`src/rtl/stage_memory_pkg.sv`:
```
// stage_memory_pkg: shared CPU types and constants for the memory-access stage
package stage_memory_pkg;
  typedef logic [31:0] word_t;
  typedef logic [4:0] regaddr_t;
  localparam word_t NOP_PC = 32'hFFFF_FFFF;
  localparam word_t NOP_IR = 32'h0000_0013;
  typedef enum logic [2:0] {MA_SIZE_B, MA_SIZE_H, MA_SIZE_W, MA_SIZE_BU, MA_SIZE_HU} ma_size_t;
  typedef enum logic [1:0] {MA_NONE, MA_LOAD, MA_STORE} ma_mode_t;
  typedef enum logic {MS_IDLE, MS_WAIT} ms_state_t;
endpackage

```
`src/rtl/stage_memory_store_align.sv`:
```
// store_align: byte-lane placement, write mask and misalignment detection for one access
module store_align
  import stage_memory_pkg::*;
(
  input  ma_size_t    size_i,
  input  logic [1:0]  align_i,
  input  word_t       data_i,
  output word_t       lane_data_o,
  output logic [3:0]  lane_mask_o,
  output logic        misaligned_o
);
  logic is_b, is_h;
  assign is_b = size_i == MA_SIZE_B || size_i == MA_SIZE_BU;
  assign is_h = size_i == MA_SIZE_H || size_i == MA_SIZE_HU;
  // Bytes are replicated into every lane; halves are replicated and shifted into place.
  always_comb begin
    lane_mask_o = is_b ? 4'b0001 << align_i : is_h ? 4'b0011 << align_i : 4'b1111;
    lane_data_o = is_b ? {4{data_i[7:0]}} : is_h ? {2{data_i[15:0]}} << {align_i, 3'b000} : data_i;
    misaligned_o = is_h ? align_i == 2'd3 : !is_b && align_i != 2'd0;
  end
endmodule

```
`src/rtl/stage_memory.sv`:
```
// stage_memory: RISC-V memory-access stage driving a ready-handshaked dmem port
module stage_memory
  import stage_memory_pkg::*;
#(
  parameter int TIMEOUT_CYCLES = 16
) (
  input  logic        clk_i,
  input  logic        rst_ni,
  input  word_t       pc_i,
  input  word_t       ir_i,
  input  ma_mode_t    ma_mode_i,
  input  ma_size_t    ma_size_i,
  input  word_t       alu_result_i,
  input  word_t       store_data_i,
  input  regaddr_t    wb_addr_i,
  input  logic        wb_valid_i,
  input  logic        wb_ready_i,
  input  logic        dmem_ready_i,
  output word_t       dmem_addr_o,
  output logic        dmem_req_o,
  output word_t       dmem_write_data_o,
  output logic [3:0]  dmem_write_mask_o,
  output logic        stall_o,
  output logic        misaligned_o,
  output logic        bus_fault_o,
  output logic        empty_async_o,
  output word_t       pc_o,
  output word_t       ir_o,
  output logic        load_o,
  output ma_size_t    ma_size_o,
  output logic [1:0]  ma_alignment_o,
  output regaddr_t    wb_addr_o,
  output word_t       wb_data_o,
  output logic        wb_ready_o,
  output logic        wb_valid_o
);
  localparam int CW = TIMEOUT_CYCLES > 0 ? $clog2(TIMEOUT_CYCLES + 1) : 1;
  ms_state_t state, state_n;
  logic [CW-1:0] cnt, cnt_n;
  logic [3:0] lane_mask;
  logic mis, access, is_load, accept, timeout, pass;

  store_align u_store_align (
    .size_i       (ma_size_i),
    .align_i      (alu_result_i[1:0]),
    .data_i       (store_data_i),
    .lane_data_o  (dmem_write_data_o),
    .lane_mask_o  (lane_mask),
    .misaligned_o (mis)
  );

  // Execute holds its outputs while stalled, so request fields come straight from the inputs in both states.
  assign access = ma_mode_i != MA_NONE;
  assign is_load = ma_mode_i == MA_LOAD;
  assign dmem_addr_o = {alu_result_i[31:2], 2'b00};
  assign dmem_req_o = access && !mis;
  assign dmem_write_mask_o = dmem_req_o && ma_mode_i == MA_STORE ? lane_mask : 4'b0000;
  assign accept = dmem_req_o && dmem_ready_i;
  assign timeout = TIMEOUT_CYCLES != 0 && state == MS_WAIT && !dmem_ready_i && cnt == CW'(TIMEOUT_CYCLES);
  assign stall_o = dmem_req_o && !dmem_ready_i && !timeout;
  assign pass = !access || accept;
  assign empty_async_o = pc_i == NOP_PC;

  // Next state: any not-ready request waits and counts; acceptance or timeout returns to idle.
  always_comb begin
    state_n = state;
    cnt_n = cnt;
    if (accept || timeout) begin
      state_n = MS_IDLE;
      cnt_n = '0;
    end else if (dmem_req_o) begin
      state_n = MS_WAIT;
      cnt_n = cnt + 1'b1;
    end
  end

  // State and wait-cycle counter register.
  always_ff @(posedge clk_i) begin
    if (!rst_ni) begin
      state <= MS_IDLE;
      cnt <= '0;
    end else begin
      state <= state_n;
      cnt <= cnt_n;
    end
  end

  // Writeback register: pass through completed instructions, otherwise insert a bubble.
  always_ff @(posedge clk_i) begin
    if (!rst_ni || !pass) begin
      pc_o <= NOP_PC;
      ir_o <= NOP_IR;
      load_o <= 1'b0;
      ma_size_o <= MA_SIZE_W;
      ma_alignment_o <= 2'b00;
      wb_addr_o <= '0;
      wb_data_o <= '0;
      wb_ready_o <= 1'b0;
      wb_valid_o <= 1'b0;
    end else begin
      pc_o <= pc_i;
      ir_o <= ir_i;
      load_o <= is_load;
      ma_size_o <= ma_size_i;
      ma_alignment_o <= alu_result_i[1:0];
      wb_addr_o <= wb_addr_i;
      wb_data_o <= alu_result_i;
      wb_ready_o <= wb_ready_i && !is_load;
      wb_valid_o <= wb_valid_i;
    end
  end

  // One-cycle fault pulses.
  always_ff @(posedge clk_i) begin
    if (!rst_ni) begin
      misaligned_o <= 1'b0;
      bus_fault_o <= 1'b0;
    end else begin
      misaligned_o <= access && mis;
      bus_fault_o <= timeout;
    end
  end
endmodule

```
`config.mk`:
```
export PLATFORM = asap7
export DESIGN_NAME = stage_memory
export DESIGN_NICKNAME = d
export VERILOG_FILES = /design/src/rtl/stage_memory_pkg.sv /design/src/rtl/stage_memory_store_align.sv /design/src/rtl/stage_memory.sv
export SDC_FILE = /design/constraint.sdc
export NUM_CORES = 1
export LEC_CHECK = 0
export BUFFER_PORTS_ARGS = -buffer_cell BUFx2_ASAP7_75t_R
export CORE_MARGIN = 0.75
export CORE_UTILIZATION = 45
export CORNER = BC
export DETAILED_ROUTE_END_ITERATION = 10
export GPL_TIMING_DRIVEN = 0
export PLACE_DENSITY = 0.82
export SLEW_MARGIN = 30
export SYNTH_ARGS = -nofsm -noshare
export SYNTH_HDL_FRONTEND = slang
export SYNTH_SLANG_ARGS = --single-unit
```
`constraint.sdc`:
```
# times in ps, capacitances in fF
create_clock -name clk_i -period 490 [get_ports clk_i]
set_input_delay 73.5 -clock clk_i [delete_from_list [all_inputs] [get_ports clk_i]]
set_output_delay 73.5 -clock clk_i [all_outputs]
set_load 2 [all_outputs]
```
`asap7_excerpts/config.mk`:
```
# From asap7/config.mk (excerpt)
# A value set with ?= is a default, which the design's own settings replace.
export DONT_USE_CELLS          = *x1p*_ASAP7* *xp*_ASAP7*
export DONT_USE_CELLS          += SDF* ICG*
export MIN_ROUTING_LAYER       ?= M2
export MIN_CLK_ROUTING_LAYER   ?= M4
export MAX_ROUTING_LAYER       ?= M7
```
`asap7_excerpts/tech.lef`:
```
# From asap7/lef/asap7_tech_1x_201209.lef (excerpt)
LAYER M1
  TYPE ROUTING ;
  DIRECTION VERTICAL ;
  PITCH 0.036 ;
  WIDTH 0.018 ;
END M1
LAYER M2
  TYPE ROUTING ;
  DIRECTION HORIZONTAL ;
  WIDTH 0.018 ;
  PITCH 0.045 0.036 ;
END M2
LAYER M3
  TYPE ROUTING ;
  DIRECTION VERTICAL ;
  PITCH 0.036 ;
  WIDTH 0.018 ;
END M3
LAYER M4
  TYPE ROUTING ;
  DIRECTION HORIZONTAL ;
  PITCH 0.048 ;
  WIDTH 0.024 ;
END M4
LAYER M5
  TYPE ROUTING ;
  DIRECTION VERTICAL ;
  PITCH 0.048 ;
  WIDTH 0.024 ;
END M5
LAYER M6
  TYPE ROUTING ;
  DIRECTION HORIZONTAL ;
  PITCH 0.064 ;
  WIDTH 0.032 ;
END M6
LAYER M7
  TYPE ROUTING ;
  DIRECTION VERTICAL ;
  PITCH 0.064 ;
  WIDTH 0.032 ;
  TYPE ROUTING ;
  DIRECTION VERTICAL ;
END M7
# From asap7/lef/asap7sc7p5t_28_R_1x_220121a.lef (excerpt)
SITE asap7sc7p5t
  CLASS CORE ;
  SIZE 0.054 BY 0.270 ;
END asap7sc7p5t
```
`asap7_excerpts/setRC.tcl`:
```
# From asap7/setRC.tcl (excerpt)
# kohm/um and fF/um, for estimates until the routed wires are extracted.
set_layer_rc -layer M2 -resistance 4.62311E-02 -capacitance 1.84542E-01
set_layer_rc -layer M3 -resistance 3.63251E-02 -capacitance 1.53955E-01
set_layer_rc -layer M4 -resistance 2.03083E-02 -capacitance 1.89434E-01
set_layer_rc -layer M5 -resistance 1.93005E-02 -capacitance 1.71593E-01
set_layer_rc -layer M6 -resistance 1.18619E-02 -capacitance 1.76146E-01
set_layer_rc -layer M7 -resistance 1.25311E-02 -capacitance 1.47030E-01
set_wire_rc -signal -resistance 3.23151E-02 -capacitance 1.73323E-01
set_wire_rc -clock -resistance 5.13971E-02 -capacitance 1.44549E-01
```
`asap7_excerpts/cells.lib`:
```
/* An excerpt, not the whole library; the values are those that the flow read. It holds, for a
   selection of cell families, the type with the most instances after synthesis of the first run.
   Some cells of the worst setup path after synthesis of the first run are included. Delay tables
   are given for some arcs of that path. Of an arc's conditions, only those that set its delay on
   the path are kept. All files have the units and conditions of the first. Everything else is left
   out. */
/* asap7/lib/NLDM/asap7sc7p5t_AO_RVT_FF_nldm_211120.lib.gz */
library (asap7sc7p5t_AO_RVT_FF_nldm_211120) {
  delay_model : table_lookup;
  capacitive_load_unit (1,ff);
  leakage_power_unit : "1pW";
  time_unit : "1ps";
  voltage_unit : "1V";
  nom_temperature : 0;
  nom_voltage : 0.77;
  operating_conditions (PVT_0P77V_0C) {
    process : 1;
    temperature : 0;
    voltage : 0.77;
  }
  lu_table_template (delay_template_7x7_x1) {
    variable_1 : input_net_transition;
    variable_2 : total_output_net_capacitance;
  }
  cell (AO21x1_ASAP7_75t_R) {
    area : 0.08748;
    pin (Y) {
      direction : output;
      function : "(A1 * A2) + (B)";
      timing () {
        related_pin : "B";
        timing_sense : positive_unate;
        timing_type : combinational;
        when : "(!A1 * A2)";
        cell_fall (delay_template_7x7_x1) {
          index_1 ("5, 10, 20, 40, 80, 160, 320");
          index_2 ("0.72, 1.44, 2.88, 5.76, 11.52, 23.04, 46.08");
          values ( \
            "14.9859, 17.1689, 20.9613, 27.8794, 41.2786, 67.9014, 121.083", \
            "16.1007, 18.2854, 22.0666, 28.9953, 42.4014, 69.0261, 122.209", \
            "18.1893, 20.3957, 24.1997, 31.1317, 44.5267, 71.1549, 124.335", \
            "21.4145, 23.7052, 27.5874, 34.5734, 48.0512, 74.688, 127.859", \
            "26.231, 28.6314, 32.6428, 39.769, 53.2913, 80.0352, 133.199", \
            "33.7709, 36.3984, 40.5847, 47.8101, 61.3779, 88.0961, 141.433", \
            "45.2899, 48.1824, 52.787, 60.49, 74.245, 101.124, 154.347" \
          );
        }
      }
    }
    pin (A1) {
      direction : input;
      capacitance : 0.620008;
      rise_capacitance : 0.620008;
      fall_capacitance : 0.611597;
    }
    pin (A2) {
      direction : input;
      capacitance : 0.634173;
      rise_capacitance : 0.634173;
      fall_capacitance : 0.634001;
    }
    pin (B) {
      direction : input;
      capacitance : 0.634463;
      rise_capacitance : 0.626818;
      fall_capacitance : 0.634463;
    }
  }
}
/* asap7/lib/NLDM/asap7sc7p5t_INVBUF_RVT_FF_nldm_220122.lib.gz */
library (asap7sc7p5t_INVBUF_RVT_FF_nldm_211120) {
  lu_table_template (delay_template_7x7_x1) {
    variable_1 : input_net_transition;
    variable_2 : total_output_net_capacitance;
  }
  cell (BUFx2_ASAP7_75t_R) {
    area : 0.0729;
    leakage_power () {
      value : 86.9786;
    }
    pin (Y) {
      direction : output;
      function : "A";
      timing () {
        related_pin : "A";
        timing_sense : positive_unate;
        timing_type : combinational;
        cell_fall (delay_template_7x7_x1) {
          index_1 ("5, 10, 20, 40, 80, 160, 320");
          index_2 ("1.44, 2.88, 5.76, 11.52, 23.04, 46.08, 92.16");
          values ( \
            "13.3951, 15.6055, 19.421, 26.363, 39.8217, 66.6058, 120.096", \
            "15.033, 17.2451, 21.0313, 27.9712, 41.4448, 68.2199, 121.71", \
            "18.1586, 20.3794, 24.1683, 31.066, 44.5322, 71.325, 124.821", \
            "22.9131, 25.2633, 29.1814, 36.1697, 49.6531, 76.4239, 129.922", \
            "29.5341, 32.0679, 36.0939, 43.2757, 56.7233, 83.4518, 136.725", \
            "38.7051, 41.5085, 45.8997, 53.2235, 66.7106, 93.3994, 146.873", \
            "51.8613, 55.0698, 59.9474, 67.7138, 81.4166, 108.192, 161.789" \
          );
        }
      }
    }
    pin (A) {
      direction : input;
      capacitance : 0.577042;
      rise_capacitance : 0.577042;
      fall_capacitance : 0.576706;
    }
  }
  cell (INVx1_ASAP7_75t_R) {
    area : 0.04374;
    leakage_power () {
      value : 32.6162;
    }
    pin (Y) {
      direction : output;
      function : "!A";
    }
    pin (A) {
      direction : input;
      capacitance : 0.683716;
      rise_capacitance : 0.683678;
      fall_capacitance : 0.683716;
    }
  }
}
/* asap7/lib/NLDM/asap7sc7p5t_SIMPLE_RVT_FF_nldm_211120.lib.gz */
library (asap7sc7p5t_SIMPLE_RVT_FF_nldm_250407) {
  lu_table_template (delay_template_7x7) {
    variable_1 : input_net_transition;
    variable_2 : total_output_net_capacitance;
  }
  cell (AND2x2_ASAP7_75t_R) {
    area : 0.08748;
    cell_leakage_power : 91.3895;
    leakage_power () {
      value : 91.3895;
    }
    pin (Y) {
      direction : output;
      function : "(A * B)";
    }
    pin (A) {
      direction : input;
      capacitance : 0.565527;
      rise_capacitance : 0.565527;
      fall_capacitance : 0.554236;
    }
    pin (B) {
      direction : input;
      capacitance : 0.577011;
      rise_capacitance : 0.576139;
      fall_capacitance : 0.577011;
    }
  }
  cell (NAND2x1_ASAP7_75t_R) {
    area : 0.08748;
    pin (Y) {
      direction : output;
      function : "(!A) + (!B)";
      timing () {
        related_pin : "B";
        timing_sense : negative_unate;
        timing_type : combinational;
        cell_fall (delay_template_7x7) {
          index_1 ("5, 10, 20, 40, 80, 160, 320");
          index_2 ("0.72, 1.44, 2.88, 5.76, 11.52, 23.04, 46.08");
          values ( \
            "5.07962, 6.60964, 9.56679, 15.401, 26.994, 50.1675, 96.4414", \
            "6.2146, 8.04685, 11.0664, 16.9149, 28.5445, 51.6913, 98.0291", \
            "7.52647, 9.95867, 13.8238, 19.9753, 31.6101, 54.7895, 101.113", \
            "9.01385, 12.2779, 17.3905, 25.3686, 37.7962, 60.9974, 107.375", \
            "10.4924, 14.7092, 21.5665, 32.2384, 48.427, 73.4517, 119.847", \
            "11.2839, 16.9624, 26.0131, 40.2937, 61.8858, 94.5008, 144.766", \
            "10.0819, 17.6799, 29.8127, 48.5209, 77.6413, 121.129, 186.739" \
          );
        }
      }
    }
    pin (A) {
      direction : input;
      capacitance : 1.07898;
      rise_capacitance : 1.07898;
      fall_capacitance : 1.04531;
    }
    pin (B) {
      direction : input;
      capacitance : 1.08055;
      rise_capacitance : 1.07894;
      fall_capacitance : 1.08055;
    }
  }
  cell (OR2x2_ASAP7_75t_R) {
    area : 0.08748;
    cell_leakage_power : 106.799;
    leakage_power () {
      value : 106.799;
    }
    pin (Y) {
      direction : output;
      function : "(A) + (B)";
    }
    pin (A) {
      direction : input;
      capacitance : 0.574119;
      rise_capacitance : 0.561511;
      fall_capacitance : 0.574119;
    }
    pin (B) {
      direction : input;
      capacitance : 0.572042;
      rise_capacitance : 0.572042;
      fall_capacitance : 0.571471;
    }
  }
}
/* asap7/lib/NLDM/asap7sc7p5t_SEQ_RVT_FF_nldm_220123.lib */
library (asap7sc7p5t_SEQ_RVT_FF_nldm_220123) {
  cell (DFFHQNx1_ASAP7_75t_R) {
    area : 0.2916;
    leakage_power () {
      value : 150.698;
    }
    pin (QN) {
      direction : output;
      function : "IQN";
    }
    pin (CLK) {
      direction : input;
      capacitance : 0.52201;
      rise_capacitance : 0.517449;
      fall_capacitance : 0.52201;
    }
    pin (D) {
      direction : input;
      capacitance : 0.62135;
      rise_capacitance : 0.62135;
      fall_capacitance : 0.619256;
    }
    ff (IQN,IQNN) {
      clocked_on : "CLK";
      next_state : "!D";
    }
  }
}
```
The excerpt's cells in the synthesized netlist of the first run
- instances and area (cell type ; number ; total area (um^2)):
    INVx1 ; 122 ; 5.336
    DFFHQNx1 ; 115 ; 33.534
    AND2x2 ; 81 ; 7.086
    BUFx2 ; 42 ; 3.062
    OR2x2 ; 37 ; 3.237
    AO21x1 ; 11 ; 0.962
    NAND2x1 ; 5 ; 0.437
    other types (22) ; 112 ; 13.793
    total ; 525 ; 67.447

Slew, load and delay along the worst setup path after synthesis of the first run
Ideal clock, no wire load.
- kind: in2out
- arrival at the input port: 73.5 ps
- arc by arc (cell type ; pins ; edges ; input slew (ps) ; fanout ; load (fF) ; arc delay (ps) ; output arrival (ps)):
    XOR2x2 ; B->Y ; fall->rise ; 0.0 ; 3 ; 2.23 ; 23.5 ; 97.0
    NAND2x1 ; B->Y ; rise->fall ; 11.3 ; 2 ; 1.11 ; 7.4 ; 104.5
    BUFx2 ; A->Y ; fall->fall ; 10.6 ; 10 ; 5.58 ; 21.0 ; 125.5
    AO221x1 ; C->Y ; fall->fall ; 16.9 ; 1 ; 0.43 ; 22.6 ; 148.1
    OA211x2 ; B->Y ; fall->fall ; 7.6 ; 1 ; 0.63 ; 24.8 ; 172.9
    AO21x1 ; B->Y ; fall->fall ; 9.2 ; 1 ; 2.00 ; 19.6 ; 192.5
- arrival: 192.5 ps
- data required time: 416.5 ps
- setup slack: 224.0 ps

==> reports/metrics.yaml, run 1 <==
p_per_area_nw_per_um2: 10600
hold_ws_ps: 24.9
insertion_delay_ps: 61
cts_hold_buf: 0
synth_area_um2: 67.4
grt_max_degree: 17
fp-row-count: 45
path_clk_slew_ps: 11
p_total_w: 0.00105
max_cap_viol_count: 0
tightest_slew_ps: 62.9
cts_resized: 0
pin_count: 325
relSlewSlack_pct: 80.4
p_sw_share_pct: 22.6
report.final.slew_viol_count: 0
port_buffers: 322
first_pass_iters: 4
fmax_mhz: 3220
h-tree-depth: 4
postRouteAntennaNets: 0
end_kind: "output pin"
synth_warnings: 1
wl_m4_um: 268
syn2layout_area_growth_pct: 47.7
setup_ws_ps: 180
p_clk_share_pct: 45.8
rsz0062_at_grt: "false"
seq_area_frac_synth_pct: 49.7
finalHoldViolCount: 0
stdcell_area_um2: 99.6
cts_tree: "done"
grt_usage_pct: 11.0
drc_errors: 0
synthCells: 525
grt_pass1_wl_um: 2630
fin_crit_sh_pct: 63.3
fin_setup_tns_ps: 0
antenna_cells: 0
routabilityCongestion: 0.583
initial_utilization_pct: 45.5
setup_viol: 0
dieWidth_um: 13.7
cp.required_ps: 417
fin_skew_ps: 3.83
post-cts-setup-buffers: 0
arrival_ps: 237
ys_ff_latch: 115
clock_sinks: 115
combPwrFrac_pct: 17.8
fp.dieH_um: 13.7
detail_route.wl_per_cell_um: 1.75
die_area_um2: 189
hp-class: "in2reg"
cts-root-buf: "BUFx4"
syn_avg_cell_area_um2: 0.128
vias: 5587
final_nets: 1010
cts_buffers: 17
cellLeakagePower_nw: 65.4
core_um2: 148
vias_per_cell: 5.77
ir_worst_vdd_mv: 4.49
drt_iter0_drc: 110
cp-start-kind: "primary input"
p_seq_share_pct: 36.4
wl_m2_um: 542
p_sw_w: 0.000238
overflow: 0
place_hpwl_um: 1430
route.m3.wl_um: 726
pre_cts_ws_ps: 182
critPathKind: "in2out"
wl_um: 1690
first_global_vias: 5512
period_needed_ps: 310
placed_area_um2: 93.6
clock_path_buffers: 2
yosys.cell_types.count: 29
p_int_w: 0.000816
status: "complete, no violations"
layout-drive-gt1-share_pct: 65.4
worstPathMaxFanout: 10
==> worst max-delay path: stages <==
cell	delay (ps)
BUFx2	17
XOR2x2	30
NAND2x1	8
BUFx2	24
AO221x1	24
OA211x2	25
AO21x1	16
BUFx2	16
==> power by group through the flow <==
stage / Clock (W) / Combinational (W) / Sequential, W
CTS: 0.000486 / 0.000188 / 0.000383
floorplan: 0 / 0.000108 / 0.000393
global placement: 0 / 0.000187 / 0.000393
finish: 0.000483 / 0.000188 / 0.000383
global route: 0.000499 / 0.000195 / 0.000384
detailed placement: 0 / 0.000188 / 0.000393
==> worst paths after layout <==
kind / startpoint / cells past startpoint / slack, ps / endpoint
setup / recovery: ma_size_i[2] / 8 / 180 / dmem_write_data_o[23]
hold / removal: ir_i[16] / 2 / 25 / ir_o[16]$_SDFF_PP0_
setup reg to reg: cnt[3]$_SDFFE_PP0P_ / 5 / 308 / cnt[2]$_SDFFE_PP0P_
hold reg to reg: state$_SDFFE_PP0P_ / 2 / 48 / state$_SDFFE_PP0P_
==> cells by family (layout without fill, tap and decap cells) <==
kind of cell | count (synthesis) | count (layout) | share of synthesized area [%]
other cells | 1 | 2 | 0.0649
buf+inv | 175 | 527 | 14.6
xor+xnor | 4 | 4 | 0.973
compound gates | 73 | 73 | 13.1
simple gates | 157 | 157 | 21.6
flops | 115 | 115 | 49.7
==> per-layer routing <==
| layer | track usage (%) | up-vias | part of all wire, % |
|---|---|---|---|
| M1 | - | 2265 | - |
| M2 | 20.8 | 2631 | 32 |
| M3 | 20.2 | 503 | 43 |
| M4 | 6.96 | 182 | 16 |
| M5 | 6.61 | 4 | 9.1 |
| M6 | 0 | 2 | 0 |
| M7 | 0 | - | 0 |
==> flip-flops by register name, summed over array words and instances, names as in the netlist <==
register        count
wb_data_o          31
load_o              1
ma_size_o           3
cnt                 5
ma_alignment_o      1
wb_ready_o          1
pc_o               32
wb_addr_o           5
misaligned_o        1
wb_valid_o          1
ir_o               32
bus_fault_o         1
state               1
==> per-stage QoR <==
step	cells	utilization [%]
2_1_floorplan	526	-
4_1_cts	968	67.2
6_report	968	67.2
3_3_place_gp	938	63.1
3_5_place_dp	938	63.1
5_1_grt	968	67.2
==> Yosys cell counts, drive strengths merged <==
cell type,n,area share [%]
AND2,90,12
AND3,5,0.65
AND4,5,0.76
AND5,4,0.69
AO21,11,1.4
AO221,9,1.9
AO32,8,1.4
AOI21,1,0.17
BUF,53,6.7
DFFHQN,115,50
INV,122,7.9
NAND2,5,0.65
NOR2,3,0.39
NOR3,1,0.24
OA21,8,1.2
OA211,15,2.6
OA22,16,3.5
OAI21,5,0.86
OR2,37,4.8
OR3,4,0.52
OR4,2,0.30
OR5,1,0.17
TIELO,1,0.065
XNOR2,3,0.73
XOR2,1,0.24
==> placed cells by master (no fill, tap or decap), drive strengths merged <==
| cell type | count |
|---|---|
| BUF | 402 |
| INV | 125 |
| DFFHQN | 115 |
| AND2 | 90 |
| OR2 | 37 |
| OA22 | 16 |
| OA211 | 15 |
| AO21 | 11 |
| AO221 | 9 |
| OA21 | 8 |
| AO32 | 8 |
| NAND2 | 5 |
| OAI21 | 5 |
| AND3 | 5 |
| AND4 | 5 |
| OR3 | 4 |
| AND5 | 4 |
| NOR2 | 3 |
| XNOR2 | 3 |
| OR4 | 2 |
| TIELO | 2 |
| AOI21 | 1 |
| XOR2 | 1 |
| NOR3 | 1 |
| OR5 | 1 |
==> area by class of cell <==
class	instances	area, um2
Tie cell	2	0.0875
Sequential cell	115	33.5
Fill cell	775	48.6
Clock buffer	27	5.80
Tap cell	90	2.62
Multi-Input combinational cell	234	24.0
Inverter	122	5.34
Buffer	53	4.49
Timing Repair Buffer	322	23.5
Clock inverter	3	0.248
No activity file was read; power rests on OpenSTA's default activity.
==> inputs of run 2 (changes only) <==
--- a/config.mk
+++ b/config.mk
@@ -5,13 +5,14 @@
 export SDC_FILE = /design/constraint.sdc
 export NUM_CORES = 1
 export LEC_CHECK = 0
+export ABC_AREA = 1
 export BUFFER_PORTS_ARGS = -buffer_cell BUFx2_ASAP7_75t_R
 export CORE_MARGIN = 0.75
-export CORE_UTILIZATION = 45
+export CORE_UTILIZATION = 44
 export CORNER = BC
 export DETAILED_ROUTE_END_ITERATION = 10
 export GPL_TIMING_DRIVEN = 0
-export PLACE_DENSITY = 0.82
+export PLACE_DENSITY = 0.78
 export SLEW_MARGIN = 30
 export SYNTH_ARGS = -nofsm -noshare
 export SYNTH_HDL_FRONTEND = slang
==> constraint.sdc (replaced) <==
# times in ps, capacitances in fF
create_clock -name clk_i -period 258 [get_ports clk_i]
set_input_delay 38.7 -clock clk_i [delete_from_list [all_inputs] [get_ports clk_i]]
set_output_delay 38.7 -clock clk_i [all_outputs]
set_load 2 [all_outputs]
==> run 2 against run 1 <==
Setup slack lost 170 ps; non-clock buffer count grew 115; clock power grew 87%; area after synthesis grew 33%; synthesized cell count grew 40%; register-to-register slack lost 200 ps; clock skew shrank 1.1 ps; cell area grew 30%; global-route usage grew 0.37 points; total power grew 100%; combinational power grew to 2.7 times the previous value; critical path type unchanged.
==> reports/metrics.yaml, run 2 <==
fin_skew_ps: 2.76
hp-class: "in2reg"
tightest_slew_ps: 90.2
fp-row-count: 52
detail_route.wl_per_cell_um: 1.79
wl_m2_um: 763
layout_commonest_cell: "BUFx2"
cpLargestDelayFamily: "buffers and inverters"
yosysTopAreaCellShare_pct: 37.3
async_reset_ff_share_pct: 0
synthCells: 733
routabilityCongestion: 0.554
end_kind: "output pin"
drt_iter0_drc: 117
vias: 7276
crit_start: "alu_result_i[0]"
grt_pass1_wl_um: 3560
cp-start-kind: "primary input"
clock_path_buffers: 2
grt_max_degree: 17
die_area_um2: 249
p_per_area_nw_per_um2: 16500
rr_endpoint: "cnt[4]$_SDFFE_PP0P_"
ys_ff_latch: 115
fin_setup_tns_ps: 0
arrival_ps: 209
cp.required_ps: 219
setup_viol: 0
max_cap_viol_count: 0
max_stage_delay_ps: 37
insertion_delay_ps: 60
syn_avg_cell_area_um2: 0.123
report.final.slew_viol_count: 0
wl_um: 2320
clock_sinks: 115
grt_usage_pct: 11.4
seq_area_frac_synth_pct: 37.3
port_buffers: 320
status: "complete, no violations"
first_pass_iters: 4
relSlewSlack_pct: 71.8
cellLeakagePower_nw: 76.1
antenna_cells: 0
synth_warnings: 1
fmax_mhz: 4040
overflow: 0
fp.dieH_um: 15.8
yosysMostFrequentCell: "INVx1"
yosys.cell_types.count: 28
placed_area_um2: 116
place_hpwl_um: 1710
cts_resized: 0
ir_worst_vdd_mv: 5.14
crit_end: "dmem_write_data_o[20]"
path_cells: "BUFx2 -> BUFx2 -> INVx1 -> BUFx2 -> NAND2x1 -> OA211x2 -> OAI21x1 -> BUFx2"
initial_utilization_pct: 44.9
cp_common_cell: "BUFx2"
cts-root-buf: "BUFx4"
stdcell_area_um2: 130
synth_flop_cell: "DFFHQNx1"
core_um2: 200
period_needed_ps: 247
dieWidth_um: 15.8
worstPathMaxFanout: 10
path_clk_slew_ps: 11
finalHoldViolCount: 0
reg2reg_from: "cnt[0]$_SDFFE_PP0P_"
first_global_vias: 7384
synth_commonest_cells: "231 x INVx1, 115 x DFFHQNx1, 71 x NOR3x1"
pin_count: 325
syn2layout_area_growth_pct: 44.2
postRouteAntennaNets: 0
cts_buffers: 17
route.m3.wl_um: 1090
p_total_w: 0.00214
largestRegisters: "ir_o x32, pc_o x32, wb_data_o x31"
fin_crit_sh_pct: 95.8
rsz0062_at_grt: "false"
final_nets: 1318
regToRegSetupSlack_ps: 106
synth_area_leaders: "DFFHQNx1 37%, NOR3x1 13%, INVx1 11%, NAND2x1 5.5%, NAND3x1 5.0%"
h-tree-depth: 4
wl_m4_um: 306
vias_per_cell: 5.63
layout-drive-gt1-share_pct: 48.3
fin_util_pct: 64.8
synth_area_um2: 89.9
cts_tree: "done"
ff2ff_path_depth: 7
most-common-layout-cells: "476 x BUFx2, 231 x INVx1, 115 x DFFHQNx1"
hold_ws_ps: 1.31
crit_cells: 8
cpMaxStageDelayCell: "BUFx2"
yosys.area.top_type: "DFFHQNx1"
critPathBufInv: 5
critPathKind: "in2out"
drc_errors: 0
[run 2: worst min-delay path by stage]
stage / cells after the start / slack (ps) / start / to
after floorplan: 2 / 41 / pc_i[0] / pc_o[0]$_SDFF_PP1_
after global placement: 2 / 48 / state$_SDFFE_PP0P_ / state$_SDFFE_PP0P_
after detailed placement: 2 / 48 / state$_SDFFE_PP0P_ / state$_SDFFE_PP0P_
after CTS: 3 / 0.3 / ma_size_i[0] / ma_size_o[0]$_SDFF_PP0_
after global routing: 3 / 0.5 / ma_size_i[0] / ma_size_o[0]$_SDFF_PP0_
final: 3 / 1 / ma_size_i[0] / ma_size_o[0]$_SDFF_PP0_
[run 2: metal layers]
layer,track usage (%),part of all wire (%)
M2,21.8,33
M3,23.8,47
M4,5.59,13
M5,4.32,6.8
M6,0,0
M7,0,0
[run 2: what timing repair did]
action | in CTS | in global routing
setup buffers | 0 | 0
hold buffers | 102 | 0
hold endpoints to repair | 102 | 0
[run 2: worst min-delay path, cell delays in order]
cell	delay, ps
BUFx6f	11
INVx1	11
NOR3x1	12
[run 2: cells by family after synthesis]
group	count (synthesis)	synth area share, %
buf+inv	301	19.3
simple gates	243	34.3
flops	115	37.3
compound gates	67	8.01
xor+xnor	6	1.07
other cells	1	0.0486
[run 2: final cells by class]
class / count / area (um2)
sequential: 115 / 33.5
tie: 2 / 0.0875
fill: 938 / 70.5
clock buffer: 25 / 5.29
buffer: 68 / 7.09
inverter: 233 / 10.2
multi-input combinational: 316 / 39.0
clock inverter: 7 / 0.627
timing repair buffer: 422 / 30.8
tap: 104 / 3.03
[run 2: per-stage QoR]
stage / worst slack [ps] / std cells
floorplan: 40.3 / 734
global placement: 12.0 / 1158
detailed placement: 11.9 / 1158
CTS: 11.5 / 1292
global route: 5.91 / 1292
finish: 10.8 / 1292
[run 2: power breakdown]
| group | internal [W] | total (W) | switching [W] |
|---|---|---|---|
| Combinational | 0.000234 | 0.000504 | 0.000270 |
| Clock | 0.000592 | 0.000905 | 0.000313 |
| Sequential | 0.000714 | 0.000726 | 0.0000117 |
==> inputs of run 3 (changes only) <==
--- a/config.mk
+++ b/config.mk
@@ -7,7 +7,7 @@
 export LEC_CHECK = 0
 export ABC_AREA = 1
 export BUFFER_PORTS_ARGS = -buffer_cell BUFx2_ASAP7_75t_R
-export CORE_MARGIN = 0.75
+export CORE_MARGIN = 2.5
 export CORE_UTILIZATION = 44
 export CORNER = BC
 export DETAILED_ROUTE_END_ITERATION = 10
==> run 3 against run 2 <==
Cell count stayed put; routed wire length grew 23%; global-route usage shrank 2.4 points; setup slack got worse by 4.0 ps; clock skew is 1.1 ps higher; critical path depth is 1 higher; non-clock buffer count grew 1; critical endpoint is now dmem_write_mask_o[3].
==> reports/metrics.yaml, run 3 (synthesized netlist as in run 2, its figures left out) <==
port_buffers: 320
cts_buffers: 17
path_clk_slew_ps: 11
grt_max_degree: 17
route.m3.wl_um: 1190
h-tree-depth: 4
wl_m4_um: 489
most-common-layout-cells: "479 x BUFx2, 231 x INVx1, 115 x DFFHQNx1"
report.final.slew_viol_count: 0
layout_commonest_cell: "BUFx2"
place_hpwl_um: 2280
vias_per_cell: 5.67
grt_usage_pct: 9.00
fin_crit_sh_pct: 97.4
rsz0062_at_grt: "false"
drc_errors: 0
postRouteAntennaNets: 0
clock_path_buffers: 2
first_global_vias: 7216
hold_ws_ps: 3.11
hp-class: "in2reg"
period_needed_ps: 251
initial_utilization_pct: 44.9
cts_tree: "done"
worstPathMaxFanout: 10
arrival_ps: 213
wl_um: 2840
syn2layout_area_growth_pct: 44.9
routabilityCongestion: 0.546
cp_common_cell: "BUFx2"
antenna_cells: 0
insertion_delay_ps: 61
placed_area_um2: 116
largestRegisters: "ir_o x32, pc_o x32, wb_data_o x31"
fmax_mhz: 3980
clock_sinks: 115
fp-row-count: 52
max_cap_viol_count: 0
cpMaxStageDelayCell: "BUFx2"
drt_iter0_drc: 85
cp-start-kind: "primary input"
wl_m2_um: 890
cellLeakagePower_nw: 76.8
cp.required_ps: 219
fill_cells: 917
finalHoldViolCount: 0
first_pass_iters: 3
cts-root-buf: "BUFx4"
layout-drive-gt1-share_pct: 48.3
setup_viol: 0
status: "complete, no violations"
fp.dieH_um: 19.3
cts_resized: 0
max_stage_delay_ps: 32
pin_count: 325
final_nets: 1319
end_kind: "output pin"
die_area_um2: 372
grt_pass1_wl_um: 4080
stdcell_area_um2: 130
vias: 7332
path_cells: "BUFx2 -> INVx1 -> OA21x2 -> AND2x2 -> BUFx2 -> BUFx2 -> AO21x1 -> AOI21x1 -> BUFx2"
p_per_area_nw_per_um2: 17100
dieWidth_um: 19.3
critPathKind: "in2out"
ir_worst_vdd_mv: 5.56
fin_setup_tns_ps: 0
detail_route.wl_per_cell_um: 2.20
tightest_slew_ps: 92.6
overflow: 0
fin_skew_ps: 3.82
relSlewSlack_pct: 71.0
core_um2: 200
==> run 3: final timing paths <==
path | from | endpoint | slack, ps | cells after the start
max | ma_size_i[2] | dmem_write_mask_o[3] | 7 | 9
min | pc_i[6] | pc_o[6]$_SDFF_PP1_ | 3 | 4
max reg2reg | cnt[1]$_SDFFE_PP0P_ | cnt[4]$_SDFFE_PP0P_ | 106 | 7
min reg2reg | state$_SDFFE_PP0P_ | state$_SDFFE_PP0P_ | 49 | 2
==> run 3: layer usage <==
| metal | part of all wire, % | vias up | GRT usage (%) |
|---|---|---|---|
| M1 | - | 2993 | - |
| M6 | 0 | 0 | 0 |
| M4 | 17 | 191 | 6.74 |
| M2 | 31 | 3611 | 16.3 |
| M3 | 42 | 537 | 16.6 |
| M5 | 9.6 | 0 | 5.03 |
| M7 | 0 | - | 0 |
==> run 3: timing repair <==
action	4_1_cts	5_1_grt
hold buffers	102	1
endpoints found under the hold margin	102	1
setup buffers	0	0
==> run 3: layout make-up <==
type	count	area [um2]	share of cell area (%)
Clock buffer	29	6.34	4.87
Tap cell	104	3.03	2.33
Multi-Input combinational cell	316	39.0	29.9
Tie cell	2	0.0875	0.0671
Clock inverter	2	0.146	0.112
Buffer	68	7.09	5.44
Timing Repair Buffer	423	30.8	23.7
Inverter	233	10.2	7.85
Sequential cell	115	33.5	25.7
==> run 3: metrics by stage <==
step,util (%),cells,power [W],setup WS [ps]
final,65.1,1292,0.00223,6.73
after detailed placement,58.1,1158,0.00122,9.05
after global placement,58.1,1158,0.00122,10.0
after global routing,65.1,1292,0.00228,0.791
after CTS,65.1,1291,0.00223,8.22
after floorplan,-,734,0.00105,40.3
==> run 3: critical path: cells and delay by family <==
kind / cells / cell delay (ps)
buffers and inverters: 5 / 108
AND/OR/NAND/NOR: 1 / 16
AO/OA/AOI/OAI: 3 / 45
==> run 3: power breakdown <==
group / total, W / switching (W) / internal, W
clock network: 0.000989 / 0.000291 / 0.000698
registers: 0.000726 / 0.0000116 / 0.000715
logic: 0.000510 / 0.000276 / 0.000234
